==> config.mk <==
export PLATFORM = asap7
export DESIGN_NAME = io_stage_memory_request_controller
export DESIGN_NICKNAME = d
export VERILOG_FILES = /design/src/rtl/io_stage_params.sv /design/src/rtl/io_stage_response_tag_fifo.sv /design/src/rtl/io_stage_memory_request_controller.sv
export SDC_FILE = /design/constraint.sdc
export NUM_CORES = 1
export LEC_CHECK = 0
export BUFFER_PORTS_ARGS = -buffer_cell BUFx2_ASAP7_75t_R
export CORE_ASPECT_RATIO = 0.8
export CORE_UTILIZATION = 35
export CORNER = TC
export CTS_BUF_LIST = BUFx4_ASAP7_75t_R BUFx8_ASAP7_75t_R BUFx16f_ASAP7_75t_R
export CTS_CLUSTER_SIZE = 25
export DETAILED_ROUTE_END_ITERATION = 7
export GPL_TIMING_DRIVEN = 0
export REMOVE_ABC_BUFFERS = 1
export SYNTH_ARGS = -nofsm -noshare
export SYNTH_HDL_FRONTEND = slang
export SYNTH_SLANG_ARGS = --single-unit
==> constraint.sdc <==
# times in ps, capacitances in fF
create_clock -name clock -period 650 [get_ports clock]
set_input_delay 32.5 -clock clock [delete_from_list [all_inputs] [get_ports clock]]
set_output_delay 32.5 -clock clock [all_outputs]
set_load 10 [all_outputs]
==> src/rtl/io_stage_params.sv <==
`default_nettype none
// ============================================================================
// io_stage_params
// Shared types and defaults for the IO-stage memory request controller.
// Revision: 1.0
// ============================================================================
package io_stage_params;

    localparam int c_MAX_OUTSTANDING = 2;
    localparam int c_ADDRESS_WIDTH   = 32;
    localparam int c_DATA_WIDTH      = 32;

    typedef enum logic [1:0] {
        MEM_SIZE_BYTE = 2'd0,
        MEM_SIZE_HALF = 2'd1,
        MEM_SIZE_WORD = 2'd2
    } memory_size_t;

    typedef struct packed {
        logic                       write;
        memory_size_t               size;
        logic [c_ADDRESS_WIDTH-1:0] address;
        logic [3:0]                 write_strobe;
        logic [c_DATA_WIDTH-1:0]    write_data;
    } memory_request_t;

endpackage
`default_nettype wire

==> src/rtl/io_stage_response_tag_fifo.sv <==
`default_nettype none
// ============================================================================
// io_stage_response_tag_fifo
// In-order FIFO of per-transaction tags, popped as responses return.
// Revision: 1.0
// ============================================================================
module io_stage_response_tag_fifo #(
    parameter int DEPTH     = 2,
    parameter int TAG_WIDTH = 1
) (
    input  logic                 clock,
    input  logic                 reset,
    input  logic                 clear,
    input  logic                 push,
    input  logic [TAG_WIDTH-1:0] push_tag,
    input  logic                 pop,
    output logic [TAG_WIDTH-1:0] head_tag
);

    localparam int c_PTR_WIDTH   = (DEPTH > 1) ? $clog2(DEPTH) : 1;
    localparam int c_COUNT_WIDTH = $clog2(DEPTH + 1);
    localparam logic [c_PTR_WIDTH-1:0]   c_LAST_PTR   = c_PTR_WIDTH'(DEPTH - 1);
    localparam logic [c_COUNT_WIDTH-1:0] c_FULL_COUNT = c_COUNT_WIDTH'(DEPTH);

    logic [TAG_WIDTH-1:0]     r_tags [DEPTH];
    logic [c_PTR_WIDTH-1:0]   r_wr_ptr;
    logic [c_PTR_WIDTH-1:0]   r_rd_ptr;
    logic [c_COUNT_WIDTH-1:0] r_count;
    logic                     w_push;
    logic                     w_pop;

    // Pointers wrap explicitly so non-power-of-two depths work.
    function automatic logic [c_PTR_WIDTH-1:0] f_next(input logic [c_PTR_WIDTH-1:0] ptr);
        return (ptr == c_LAST_PTR) ? '0 : ptr + 1'b1;
    endfunction

    assign w_push   = push && (r_count != c_FULL_COUNT);
    assign w_pop    = pop && (r_count != '0);
    assign head_tag = (r_count != '0) ? r_tags[r_rd_ptr] : '0;

    always_ff @(posedge clock or posedge reset) begin
        if (reset) begin
            for (int i = 0; i < DEPTH; i++) begin
                r_tags[i] <= '0;
            end
            r_wr_ptr <= '0;
            r_rd_ptr <= '0;
            r_count  <= '0;
        end else if (clear) begin
            r_wr_ptr <= '0;
            r_rd_ptr <= '0;
            r_count  <= '0;
        end else begin
            if (w_push) begin
                r_tags[r_wr_ptr] <= push_tag;
                r_wr_ptr         <= f_next(r_wr_ptr);
            end
            if (w_pop) begin
                r_rd_ptr <= f_next(r_rd_ptr);
            end
            r_count <= r_count + c_COUNT_WIDTH'(w_push) - c_COUNT_WIDTH'(w_pop);
        end
    end

endmodule
`default_nettype wire

==> src/rtl/io_stage_memory_request_controller.sv <==
`default_nettype none
// ============================================================================
// io_stage_memory_request_controller
// Issues IO-stage loads/stores on the data bus and returns in-order responses.
// Revision: 1.0
// ============================================================================
module io_stage_memory_request_controller
    import io_stage_params::*;
#(
    parameter int MAX_OUTSTANDING = c_MAX_OUTSTANDING,
    parameter int ADDRESS_WIDTH   = c_ADDRESS_WIDTH,
    parameter int DATA_WIDTH      = c_DATA_WIDTH
) (
    input  logic                     clock,
    input  logic                     reset,
    input  logic                     issue_valid,
    input  logic                     issue_write,
    input  logic [1:0]               issue_size,
    input  logic [ADDRESS_WIDTH-1:0] issue_address,
    input  logic [3:0]               issue_write_strobe,
    input  logic [DATA_WIDTH-1:0]    issue_write_data,
    output logic                     issue_ready,
    input  logic                     flush,
    output logic                     data_request,
    output logic                     data_write,
    output logic [1:0]               data_size,
    output logic [ADDRESS_WIDTH-1:0] data_address,
    output logic [3:0]               data_write_strobe,
    output logic [DATA_WIDTH-1:0]    data_write_data,
    input  logic                     data_address_ok,
    input  logic                     data_data_ok,
    input  logic [DATA_WIDTH-1:0]    data_read_data,
    output logic                     response_valid,
    output logic                     response_write,
    output logic [DATA_WIDTH-1:0]    response_data,
    input  logic                     response_ready,
    output logic                     busy
);

    localparam int c_COUNT_WIDTH = $clog2(MAX_OUTSTANDING + 1);
    localparam int c_OCC_WIDTH   = c_COUNT_WIDTH + 1;
    localparam logic [c_OCC_WIDTH-1:0] c_OCC_LIMIT = c_OCC_WIDTH'(MAX_OUTSTANDING);

    memory_request_t          r_issue_req;
    logic                     r_issue_held;
    logic                     r_issue_cancelled;
    logic [c_COUNT_WIDTH-1:0] r_pending_count;
    logic [c_COUNT_WIDTH-1:0] r_cancel_count;
    logic                     r_buf_full;
    logic                     r_buf_write;
    logic [DATA_WIDTH-1:0]    r_buf_data;

    logic                     w_addr_hs;
    logic                     w_issue_fire;
    logic                     w_drop;
    logic                     w_fwd;
    logic                     w_tag_head;
    logic [c_OCC_WIDTH-1:0]   w_occupancy;

    assign w_addr_hs = r_issue_held && data_address_ok;
    assign w_drop    = data_data_ok && (r_cancel_count != '0);
    assign w_fwd     = data_data_ok && !w_drop;

    // The held request counts against the limit even while it hands off,
    // so a same-cycle refill only happens when a slot is genuinely free.
    assign w_occupancy  = c_OCC_WIDTH'(r_pending_count) + c_OCC_WIDTH'(r_buf_full)
                        + c_OCC_WIDTH'(r_issue_held);
    assign issue_ready  = !reset && (!r_issue_held || w_addr_hs) && !flush
                        && (w_occupancy < c_OCC_LIMIT);
    assign w_issue_fire = issue_valid && issue_ready;

    assign data_request      = r_issue_held;
    assign data_write        = r_issue_req.write;
    assign data_size         = r_issue_req.size;
    assign data_address      = r_issue_req.address;
    assign data_write_strobe = r_issue_req.write_strobe;
    assign data_write_data   = r_issue_req.write_data;

    assign busy = r_issue_held || (r_pending_count != '0) || r_buf_full
               || (r_cancel_count != '0);

    always_comb begin
        response_valid = r_buf_full || w_fwd;
        response_write = 1'b0;
        response_data  = '0;
        if (r_buf_full) begin
            response_write = r_buf_write;
            response_data  = r_buf_data;
        end else if (w_fwd) begin
            response_write = w_tag_head;
            response_data  = data_read_data;
        end
    end

    always_ff @(posedge clock or posedge reset) begin
        if (reset) begin
            r_issue_held      <= 1'b0;
            r_issue_cancelled <= 1'b0;
            r_issue_req       <= '0;
        end else if (w_issue_fire) begin
            r_issue_held      <= 1'b1;
            r_issue_cancelled <= 1'b0;
            r_issue_req       <= '{write:        issue_write,
                                   size:         memory_size_t'(issue_size),
                                   address:      issue_address,
                                   write_strobe: issue_write_strobe,
                                   write_data:   issue_write_data};
        end else if (w_addr_hs) begin
            r_issue_held      <= 1'b0;
            r_issue_cancelled <= 1'b0;
        end else if (flush && r_issue_held) begin
            // A raised request stays on the bus; only its response is doomed.
            r_issue_cancelled <= 1'b1;
        end
    end

    always_ff @(posedge clock or posedge reset) begin
        if (reset) begin
            r_pending_count <= '0;
            r_cancel_count  <= '0;
        end else begin
            r_pending_count <= r_pending_count + c_COUNT_WIDTH'(w_addr_hs)
                             - c_COUNT_WIDTH'(data_data_ok);
            if (flush) begin
                r_cancel_count <= r_pending_count + c_COUNT_WIDTH'(w_addr_hs)
                                - c_COUNT_WIDTH'(data_data_ok);
            end else begin
                r_cancel_count <= r_cancel_count
                                + c_COUNT_WIDTH'(w_addr_hs && r_issue_cancelled)
                                - c_COUNT_WIDTH'(w_drop);
            end
        end
    end

    always_ff @(posedge clock or posedge reset) begin
        if (reset) begin
            r_buf_full  <= 1'b0;
            r_buf_write <= 1'b0;
            r_buf_data  <= '0;
        end else if (flush) begin
            r_buf_full <= 1'b0;
        end else if (r_buf_full) begin
            if (response_ready) begin
                r_buf_full  <= w_fwd;
                r_buf_write <= w_tag_head;
                r_buf_data  <= data_read_data;
            end
        end else if (w_fwd && !response_ready) begin
            r_buf_full  <= 1'b1;
            r_buf_write <= w_tag_head;
            r_buf_data  <= data_read_data;
        end
    end

    // Only live transactions are tagged; cancelled ones are tracked by count.
    io_stage_response_tag_fifo #(
        .DEPTH     (MAX_OUTSTANDING),
        .TAG_WIDTH (1)
    ) u_tag_fifo (
        .clock    (clock),
        .reset    (reset),
        .clear    (flush),
        .push     (w_addr_hs && !r_issue_cancelled),
        .push_tag (r_issue_req.write),
        .pop      (w_fwd),
        .head_tag (w_tag_head)
    );

endmodule
`default_nettype wire

==> results.tsv, run 1 <==
metric	value	unit
Initial Util	35.7	%
# Post-CTS Setup Buffers	0	
most used cell along the critical path	BUFx6f	
Cells after Synth	632	
Worst Path Required	736	ps
die span in y	16.3	um
Fin Setup TNS	0	ps
Final period util	87.7	%
Bufs and invs on worst path	9	
ratio of cells with drive above 1 in the final layout	56.4	%
DIE AREA	323	sq um
non-filler cells, final	1491	
Mapped Area	89.3	sq um
WHS Path Cells	6	
clock buffer depth	2	
Tmin final	570	ps
Antenna Nets Post-Route	0	
CP Depth	13	
DIE WIDTH	19.9	um
Async SR Flop Fraction	100	%
first-pass GRT wire length	3520	um
final setup violating endpoints	0	
HPWL after DPL	1440	um
Layout Skew	7.11	ps
register area share after synthesis	49.7	%
largest net degree at the start of global routing	56	
dpl cells	1039	
Inserted Clock Buffers	17	
Post-Route WL	2460	um
Slew @ Worst Pin	282	ps
worst min-delay path class	input pin to register	
wl on M2	879	um
io pins	218	
FMAX	1.76	GHz
worst hold slack	2.35	ps
Slew headroom	11.7	%
Max stage delay cell, worst path	DFFASRHQNx1	
Main synth FF type	DFFASRHQNx1	
CP Class	register to register	
Initial DRT Pass Iterations	4	
Reg clk slew, reported paths	14	ps
library cells used by synthesis	29	
Rows	52	
drt first-iter violations	181	
crit-path max FO	16	
yosys warns	1	
Arrival @ worst endpoint	656	ps
Sink Count	117	
status	finished clean	
unrepaired setup endpoints after global routing	false	
Slew Limit Fails	0	
Max Cap Viol	0	
Yosys reg bits	117	
Congestion Overflow GR	0	
crit-path cells	BUFx6f, AOI21x1, OR5x1, BUFx10, BUFx6f, BUFx6f, BUFx10, BUFx6f, BUFx10, BUFx6f, NAND2x1, OA21x2, BUFx2	
Antenna diodes	0	
gpl congestion	0.558	
worst skew pair latency	106	ps
IO buf count	217	
R2R depth	13	
CP delay by family, top	buffers and inverters	
core area	250	sq um
vias in the first global route	7439	
slowest stage delay, CP	101	ps
CTS tree	built	
peak supply drop	2660	uV
Power Density	10600	nW/um^2
area growth from synthesis to layout	67.7	%
Syn Area/Cell	0.141	sq um
CTS H-Tree Depth	4	
# nets final	1484	
M3 WL post-DR	1230	um
gr usage total	8.46	%
launching element type of the critical path	register	
Root Driver	BUFx4	
Fin. Hold Viols	0	
CP endpoint kind	register	
Vias	8579	
fin util	59.8	%
M4 WL post-DR	229	um
routed vias/inst	5.75	
P_leak	120	nW
DR WL/cell	1.65	um
# DRC	0	
## layout make-up
class | instances | area [sq um]
Multi-Input combinational cell | 349 | 34.9
Tap cell | 104 | 3.03
Inverter | 122 | 5.39
Fill cell | 1283 | 100
Timing Repair Buffer | 650 | 49.6
Sequential cell | 117 | 44.4
Tie cell | 117 | 5.12
Clock inverter | 15 | 2.11
Clock buffer | 17 | 5.23
## sequential cells by signal, summed over array words and instances, names as in the netlist, 2 cells and up
register            cells
u_tag_fifo.r_count      2
r_cancel_count          2
u_tag_fifo.r_tags       2
data_write_strobe       4
r_pending_count         2
data_size               2
r_buf_data             32
data_address           32
data_write_data        32
## logic make-up (layout without fill, tap and decap cells)
family	count (synthesis)	in the layout	synth area share (%)
AOI/OAI and AO/OA	161	161	19.7
xor gates and xnor gates	5	5	0.898
adders and majority gates	1	1	0.147
buffers and inverters	165	804	11.2
DFF	117	117	49.7
other	1	117	0.0490
and+or+nand+nor	182	182	18.3
## power by group
group	switching, mW	internal (mW)	leakage [nW]
combinational	0.497	0.337	88.3
clock	0.123	0.187	10.1
sequential	0.0799	0.361	22.0
total	0.700	0.886	120
## layout by cell type (no fill, tap or decap), types with 3 or more instances in the layout
cell type and n:
AOI22x1 32, BUFx2 635, OR2x2 3, INVx1 120, BUFx10 6, INVx4 3, CKINVDCx5p33 3, OR3x1 6
OA21x2 74, OAI21x1 4, AO21x1 39, AND3x1 39, OA211x2 3, BUFx6f 6, BUFx16f 17, TIEHIx1 117
AOI21x1 5, OR4x1 5, INVx5 3, NOR2x1 36, AND4x1 5, XNOR2x2 5, INVx6 4, AND2x2 10
DFFASRHQNx1 117, NAND2x1 73
## cells in the mapped netlist (4+ instances only)
| cell type | instances | area [sq um] |
|---|---|---|
| OAI21x1 | 4 | 0.467 |
| OA21x2 | 74 | 7.55 |
| BUFx2 | 16 | 1.17 |
| OR4x1 | 5 | 0.510 |
| BUFx6f | 14 | 2.04 |
| AND3x1 | 39 | 3.41 |
| NOR2x1 | 36 | 3.15 |
| NAND2x1 | 73 | 6.39 |
| AOI22x1 | 32 | 4.67 |
| AOI21x1 | 5 | 0.583 |
| AND2x2 | 10 | 0.875 |
| INVx1 | 122 | 5.34 |
| BUFx3 | 6 | 0.525 |
| AO21x1 | 40 | 3.50 |
| DFFASRHQNx1 | 117 | 44.4 |
| BUFx4f | 6 | 0.700 |
| AND4x1 | 5 | 0.510 |
| OR3x1 | 6 | 0.525 |
| XNOR2x2 | 5 | 0.802 |
## worst paths after layout
path | start | to | slack [ps]
worst max-delay path | r_buf_full | data_address[7] | 80
worst min-delay path | data_read_data[25] | r_buf_data[25] | 2
worst max register to register | r_buf_full | data_address[7] | 80
worst min register to register | r_buf_data[11] | r_buf_data[11] | 57
max in group asynchronous | reset | r_buf_data[24] | 578
min in group asynchronous | reset | data_address[19] | 6
## per-layer routing
layer / part of all wire [%] / global-route usage, % / vias to the layer above
M1: - / - / 3386
M2: 36 / 18.9 / 4512
M3: 50 / 16.5 / 533
M4: 9.3 / 2.90 / 148
M5: 4.9 / 3.32 / 0
M6: 0 / 0 / 0
M7: 0 / 0 / -
## what timing repair did
item	CTS	global route
endpoints found under the setup margin	1	0
gates resized for setup	1	0
endpoints found under the hold margin	226	107
hold buffers	215	203
## per-stage QoR
stage | power, mW | instance area (sq um) | setup WS, ps
5_1_grt | 1.63 | 150 | 64.3
6_report | 1.59 | 150 | 80.2
2_1_floorplan | 0.999 | 89.7 | -146
3_5_place_dp | 1.14 | 112 | 14.7
3_3_place_gp | 1.14 | 109 | -303
4_1_cts | 1.54 | 135 | 12.0
## tightest hold or removal path, cell delays in order
cell and delay, ps:
BUFx2 15, BUFx2 18, BUFx2 18, NOR2x1 9, BUFx2 17, AOI22x1 9
No activity file was read; power rests on OpenSTA's default activity.
==> run 2: changes to the inputs <==
--- a/config.mk
+++ b/config.mk
@@ -12,7 +12,7 @@
 export CTS_BUF_LIST = BUFx4_ASAP7_75t_R BUFx8_ASAP7_75t_R BUFx16f_ASAP7_75t_R
 export CTS_CLUSTER_SIZE = 25
 export DETAILED_ROUTE_END_ITERATION = 7
-export GPL_TIMING_DRIVEN = 0
+export GPL_TIMING_DRIVEN = 1
 export REMOVE_ABC_BUFFERS = 1
 export SYNTH_ARGS = -nofsm -noshare
 export SYNTH_HDL_FRONTEND = slang
==> results.tsv, run 2 (synthesized netlist as in run 1, its figures left out) <==
metric	value	unit	change
Final period util	62.7	%	-25 points
Rows	52		unchanged
placed inst area	109	sq um	-1.8%
Inserted Clock Buffers	17		unchanged
Sink Count	117		unchanged
Tmin final	408	ps	-162 ps
crit-path cells	AND3x1, BUFx3, AND3x1, AO21x1, BUFx2		
area of the multi-input gates	34.9	sq um	unchanged
DIE AREA	323	sq um	unchanged
busiest layer in global routing	M2		
DR WL/cell	1.63	um	-0.87%
Slew Limit Fails	0		unchanged
core area	250	sq um	unchanged
# Post-CTS Setup Buffers	0		unchanged
grt M2 use	19.1	%	+0.20 points
P_leak	114	nW	-5.6%
Antenna Nets Post-Route	0		unchanged
clock buffer depth	2		unchanged
Congestion Overflow GR	0		unchanged
# nets final	1469		-1.0%
vias in the first global route	7538		+1.3%
Fin. Hold Viols	0		unchanged
R2R depth	7		-6
Slew @ Worst Pin	232	ps	-50.9 ps
crit-path max FO	37		+21
io pins	218		unchanged
Worst Path Required	618	ps	-119 ps
# DRC	0		unchanged
worst hold slack	0.341	ps	-2.00 ps
fill count	1332		+3.8%
FMAX	2.45	GHz	+40%
sequential cell area	44.4	sq um	unchanged
finished layout cell area	146	sq um	-2.3%
Slew headroom	27.6	%	+16 points
reg2reg end	data_write_data[29]		
first-pass GRT wire length	3530	um	+0.17%
most used cell along the critical path	AND3x1		
DIE WIDTH	19.9	um	unchanged
ratio of cells with drive above 1 in the final layout	55.8	%	-0.55 points
drt first-iter violations	220		+22%
worst skew pair latency	106	ps	about the same
largest net degree at the start of global routing	74		+32%
peak supply drop	3120	uV	+17%
gpl congestion	0.548		-1.7%
Root Driver	BUFx4		
Max Cap Viol	0		unchanged
final setup violating endpoints	0		unchanged
gr usage total	8.43	%	-0.026 points
Max stage delay cell, worst path	DFFASRHQNx1		
launching element type of the critical path	register		
Initial DRT Pass Iterations	4		unchanged
status	finished clean		
slowest stage delay, CP	78	ps	-23 ps
hold buffers post-CTS	216		+0.47%
unrepaired setup endpoints after global routing	false		
CTS tree	built		
die span in y	16.3	um	unchanged
area growth from synthesis to layout	63.8	%	
worst min-delay path class	input pin to asynchronous set/reset pin		
r2r setup slk	250	ps	+170 ps
RR Startpoint	r_buf_full		
CP Class	register to output pin		
Layout Skew	7.19	ps	+0.0797 ps
routed vias/inst	5.79		+0.60%
Vias	8544		-0.41%
Initial Util	35.7	%	unchanged
Post-Route WL	2410	um	-1.9%
Arrival @ worst endpoint	375	ps	-281 ps
commonest non-fill, non-tap cells in the layout	BUFx2, INVx1, DFFASRHQNx1, TIEHIx1, OA21x2		
IO buf count	217		unchanged
commonest non-fill, non-tap cell in the layout	BUFx2		
M4 Track Usage GR	2.96	%	+0.061 points
Resize count post-CTS	0		-1
Power Density	10700	nW/um^2	+1.2%
M3 Use GR	16.3	%	-0.22 points
CTS H-Tree Depth	4		unchanged
Antenna diodes	0		unchanged
Reg clk slew, reported paths	14	ps	about the same
HPWL after DPL	1440	um	+0.37%
CP endpoint kind	output pin		
==> run 2: changes by cell type in the layout (fill, tap and decap cells not counted), moves of 2 or more <==
cell,previous run,this run
CKINVDCx5p33,3,1
BUFx6f,6,2
BUFx3,0,7
BUFx2,635,626
INVx6,4,1
BUFx8,0,2
INVx5,3,5
BUFx24,2,0
INVx3,2,5
INVx2,2,0
BUFx10,6,0
==> run 2: metal layers <==
layer  wire length [um]  part of all wire, %  vias to the layer above
M2                  871                   36                     4528
M5                  123                  5.1                        0
M7                    0                    0                        -
M4                  243                   10                      144
M6                    0                    0                        0
M3                 1170                   49                      516
M1                    -                    -                     3356
==> run 2: worst max path at each step <==
stage	cells after the start	from	end
6_report	5	r_cancel_count[0]	response_data[25]
5_1_grt	5	r_cancel_count[0]	response_data[25]
4_1_cts	5	r_cancel_count[0]	response_data[25]
3_5_place_dp	6	r_buf_full	data_write_data[12]
3_3_place_gp	6	r_buf_full	data_write_data[29]
2_1_floorplan	3	r_buf_full	r_issue_cancelled
==> run 2: layout make-up <==
class / count / share of cell area, %
Sequential cell: 117 / 30.3
Clock buffer: 19 / 3.82
Clock inverter: 13 / 0.967
Tap cell: 104 / 2.07
Tie cell: 117 / 3.50
Inverter: 122 / 3.67
Timing Repair Buffer: 635 / 31.8
Multi-Input combinational cell: 349 / 23.8
==> run 2: critical path: cells and delay by family, from the launching register on <==
kind,cells,cell delay (ps)
AO/OA/AOI/OAI,1,20
flip-flops,1,78
AND/OR/NAND/NOR,2,68
buffers and inverters,2,87
==> run 2: where the power goes <==
part,leakage (nW),internal (mW),switching [mW],total [mW]
registers,22.0,0.362,0.0804,0.442
logic,81.4,0.324,0.492,0.816
clock network,10.2,0.194,0.116,0.310
==> run 2: metrics by stage <==
step | worst slack, ps | power [mW] | utilization (%) | std cells | TNS, ps
3_3_place_gp | 299 | 1.13 | 43.8 | 1035 | 0
6_report | 242 | 1.57 | 58.5 | 1476 | 0
3_5_place_dp | 297 | 1.14 | 43.8 | 1035 | 0
4_1_cts | 249 | 1.53 | 52.8 | 1283 | 0
2_1_floorplan | -146 | 0.999 | - | 705 | -10168
5_1_grt | 229 | 1.61 | 58.5 | 1476 | 0
==> run 3: changes to the inputs <==
==> constraint.sdc (replaced) <==
# times in ps, capacitances in fF
create_clock -name clock -period 400 [get_ports clock]
set_input_delay 20 -clock clock [delete_from_list [all_inputs] [get_ports clock]]
set_output_delay 20 -clock clock [all_outputs]
set_load 10 [all_outputs]
==> results.tsv, run 3 (synthesized netlist as in run 1, its figures left out) <==
metric	value	unit	change
status	finished clean		
worst min-delay path class	input pin to register		
commonest non-fill, non-tap cell in the layout	BUFx2		
Fin. Hold Viols	0		unchanged
drt first-iter violations	178		-19%
Congestion Overflow GR	0		unchanged
CP delay by family, top	buffers and inverters		
Bufs and invs on worst path	2		unchanged
wl on M2	850	um	-2.4%
Layout Skew	6.45	ps	-0.741 ps
largest net degree at the start of global routing	62		-16%
commonest non-fill, non-tap cells in the layout	BUFx2, INVx1, DFFASRHQNx1, TIEHIx1, OA21x2		
Reg clk slew, reported paths	14	ps	about the same
DIE AREA	323	sq um	unchanged
Post-Route WL	2480	um	+2.7%
Vias	8794		+2.9%
Sink Count	117		unchanged
dpl cells	1044		+0.87%
Antenna Nets Post-Route	0		unchanged
Initial DRT Pass Iterations	2		-2
P_leak	118	nW	+4.3%
Initial Util	35.7	%	unchanged
core area	250	sq um	unchanged
final setup violating endpoints	0		unchanged
worst hold slack	1.68	ps	+1.34 ps
HPWL after DPL	1500	um	+3.9%
Slew Limit Fails	0		unchanged
placed inst area	111	sq um	+0.99%
CP Class	register to output pin		
worst skew pair latency	105	ps	about the same
peak supply drop	4280	uV	+37%
io pins	218		unchanged
gpl congestion	0.548		about the same
clock buffer depth	2		unchanged
fill count	1294		-2.9%
CTS H-Tree Depth	4		unchanged
Root Driver	BUFx4		
CP endpoint kind	output pin		
CTS tree	built		
Power Density	17300	nW/um^2	+61%
Inserted Clock Buffers	17		unchanged
Slew headroom	44.2	%	+17 points
# nets final	1509		+2.7%
FMAX	2.56	GHz	
crit-path cells	AND3x1, BUFx4f, AND3x1, AO21x1, BUFx2		
Max stage delay cell, worst path	DFFASRHQNx1		
Slew @ Worst Pin	179	ps	-52.9 ps
non-filler cells, final	1516		+2.7%
Max Cap Viol	0		unchanged
M4 WL post-DR	238	um	-2.1%
vias in the first global route	7514		-0.32%
DIE WIDTH	19.9	um	unchanged
IO buf count	217		unchanged
die span in y	16.3	um	unchanged
most used cell along the critical path	AND3x1		
Tmin final	391	ps	
launching element type of the critical path	register		
Rows	52		unchanged
finished layout cell area	149	sq um	+2.2%
# DRC	0		unchanged
ratio of cells with drive above 1 in the final layout	57.1	%	+1.3 points
Worst Path Required	380	ps	-238 ps
first-pass GRT wire length	3510	um	-0.57%
crit-path max FO	36		-2.7%
M3 WL post-DR	1250	um	+6.7%
slowest stage delay, CP	75	ps	-3 ps
Arrival @ worst endpoint	371	ps	-4 ps
DR WL/cell	1.63	um	about the same
area growth from synthesis to layout	67.4	%	
routed vias/inst	5.80		+0.21%
Antenna diodes	0		unchanged
Final period util	97.7	%	
gr usage total	8.42	%	-0.018 points
## run 3: power by group
part           switching (mW)  leakage (nW)  total (mW)  internal (mW)
Sequential              0.131          22.0       0.718          0.588
Clock                   0.189          10.3       0.505          0.317
Combinational           0.808          86.3        1.36          0.548
## run 3: per-stage QoR
| stage | total power, mW | TNS [ps] | setup WS, ps | utilization (%) |
|---|---|---|---|---|
| 2_1_floorplan | 1.62 | -32177 | -396 | - |
| 3_3_place_gp | 1.85 | 0 | 90.2 | 44.2 |
| 3_5_place_dp | 1.85 | 0 | 87.5 | 44.2 |
| 4_1_cts | 2.49 | 0 | 3.07 | 53.3 |
| 5_1_grt | 2.66 | -6.12 | -2.46 | 59.7 |
| 6_report | 2.58 | 0 | 9.11 | 59.7 |
## run 3: repair_timing
action	CTS	global route
setup endpoints to repair	0	30
gates resized for setup	0	2
hold endpoints to repair	171	167
setup buffers	0	2
hold buffers	218	220
## run 3: worst reg2reg max path, delay by kind of cell, from the launching register on
family,cells,stage delay [ps]
simple gates,2,119
flops,1,90
buf+inv,2,70
compound gates,2,48
## run 3: worst paths after layout
| kind | from | to | slack, ps | cells after the start |
|---|---|---|---|---|
| max | r_cancel_count[1] | response_data[25] | 9 | 5 |
| max reg2reg | data_request | data_address[20] | 53 | 6 |
| min reg2reg | u_tag_fifo.r_tags[0] | u_tag_fifo.r_tags[0] | 58 | 1 |
| min in group asynchronous | reset | data_address[27] | 12 | 6 |
| max in group asynchronous | reset | r_buf_data[24] | 261 | 7 |
| min | data_read_data[8] | r_buf_data[8] | 2 | 7 |
## run 3: area by class of cell
type | count | area [sq um] | share of cell area (%)
clock buffers | 19 | 5.58 | 3.74
clock inverters | 13 | 1.22 | 0.819
inverters | 122 | 5.37 | 3.59
multi-input cells | 349 | 34.9 | 23.3
flip-flops and latches | 117 | 44.4 | 29.7
well taps | 104 | 3.03 | 2.03
tie cells | 117 | 5.12 | 3.42
repair buffers | 675 | 49.9 | 33.4
## run 3: metal layers
metal	part of all wire, %	global-route usage, %	up-vias
M3	51	16.4	527
M5	5.4	3.55	0
M4	9.6	3.03	151
M2	34	18.4	4680
M1	-	-	3436
M6	0	0	0
M7	0	0	-
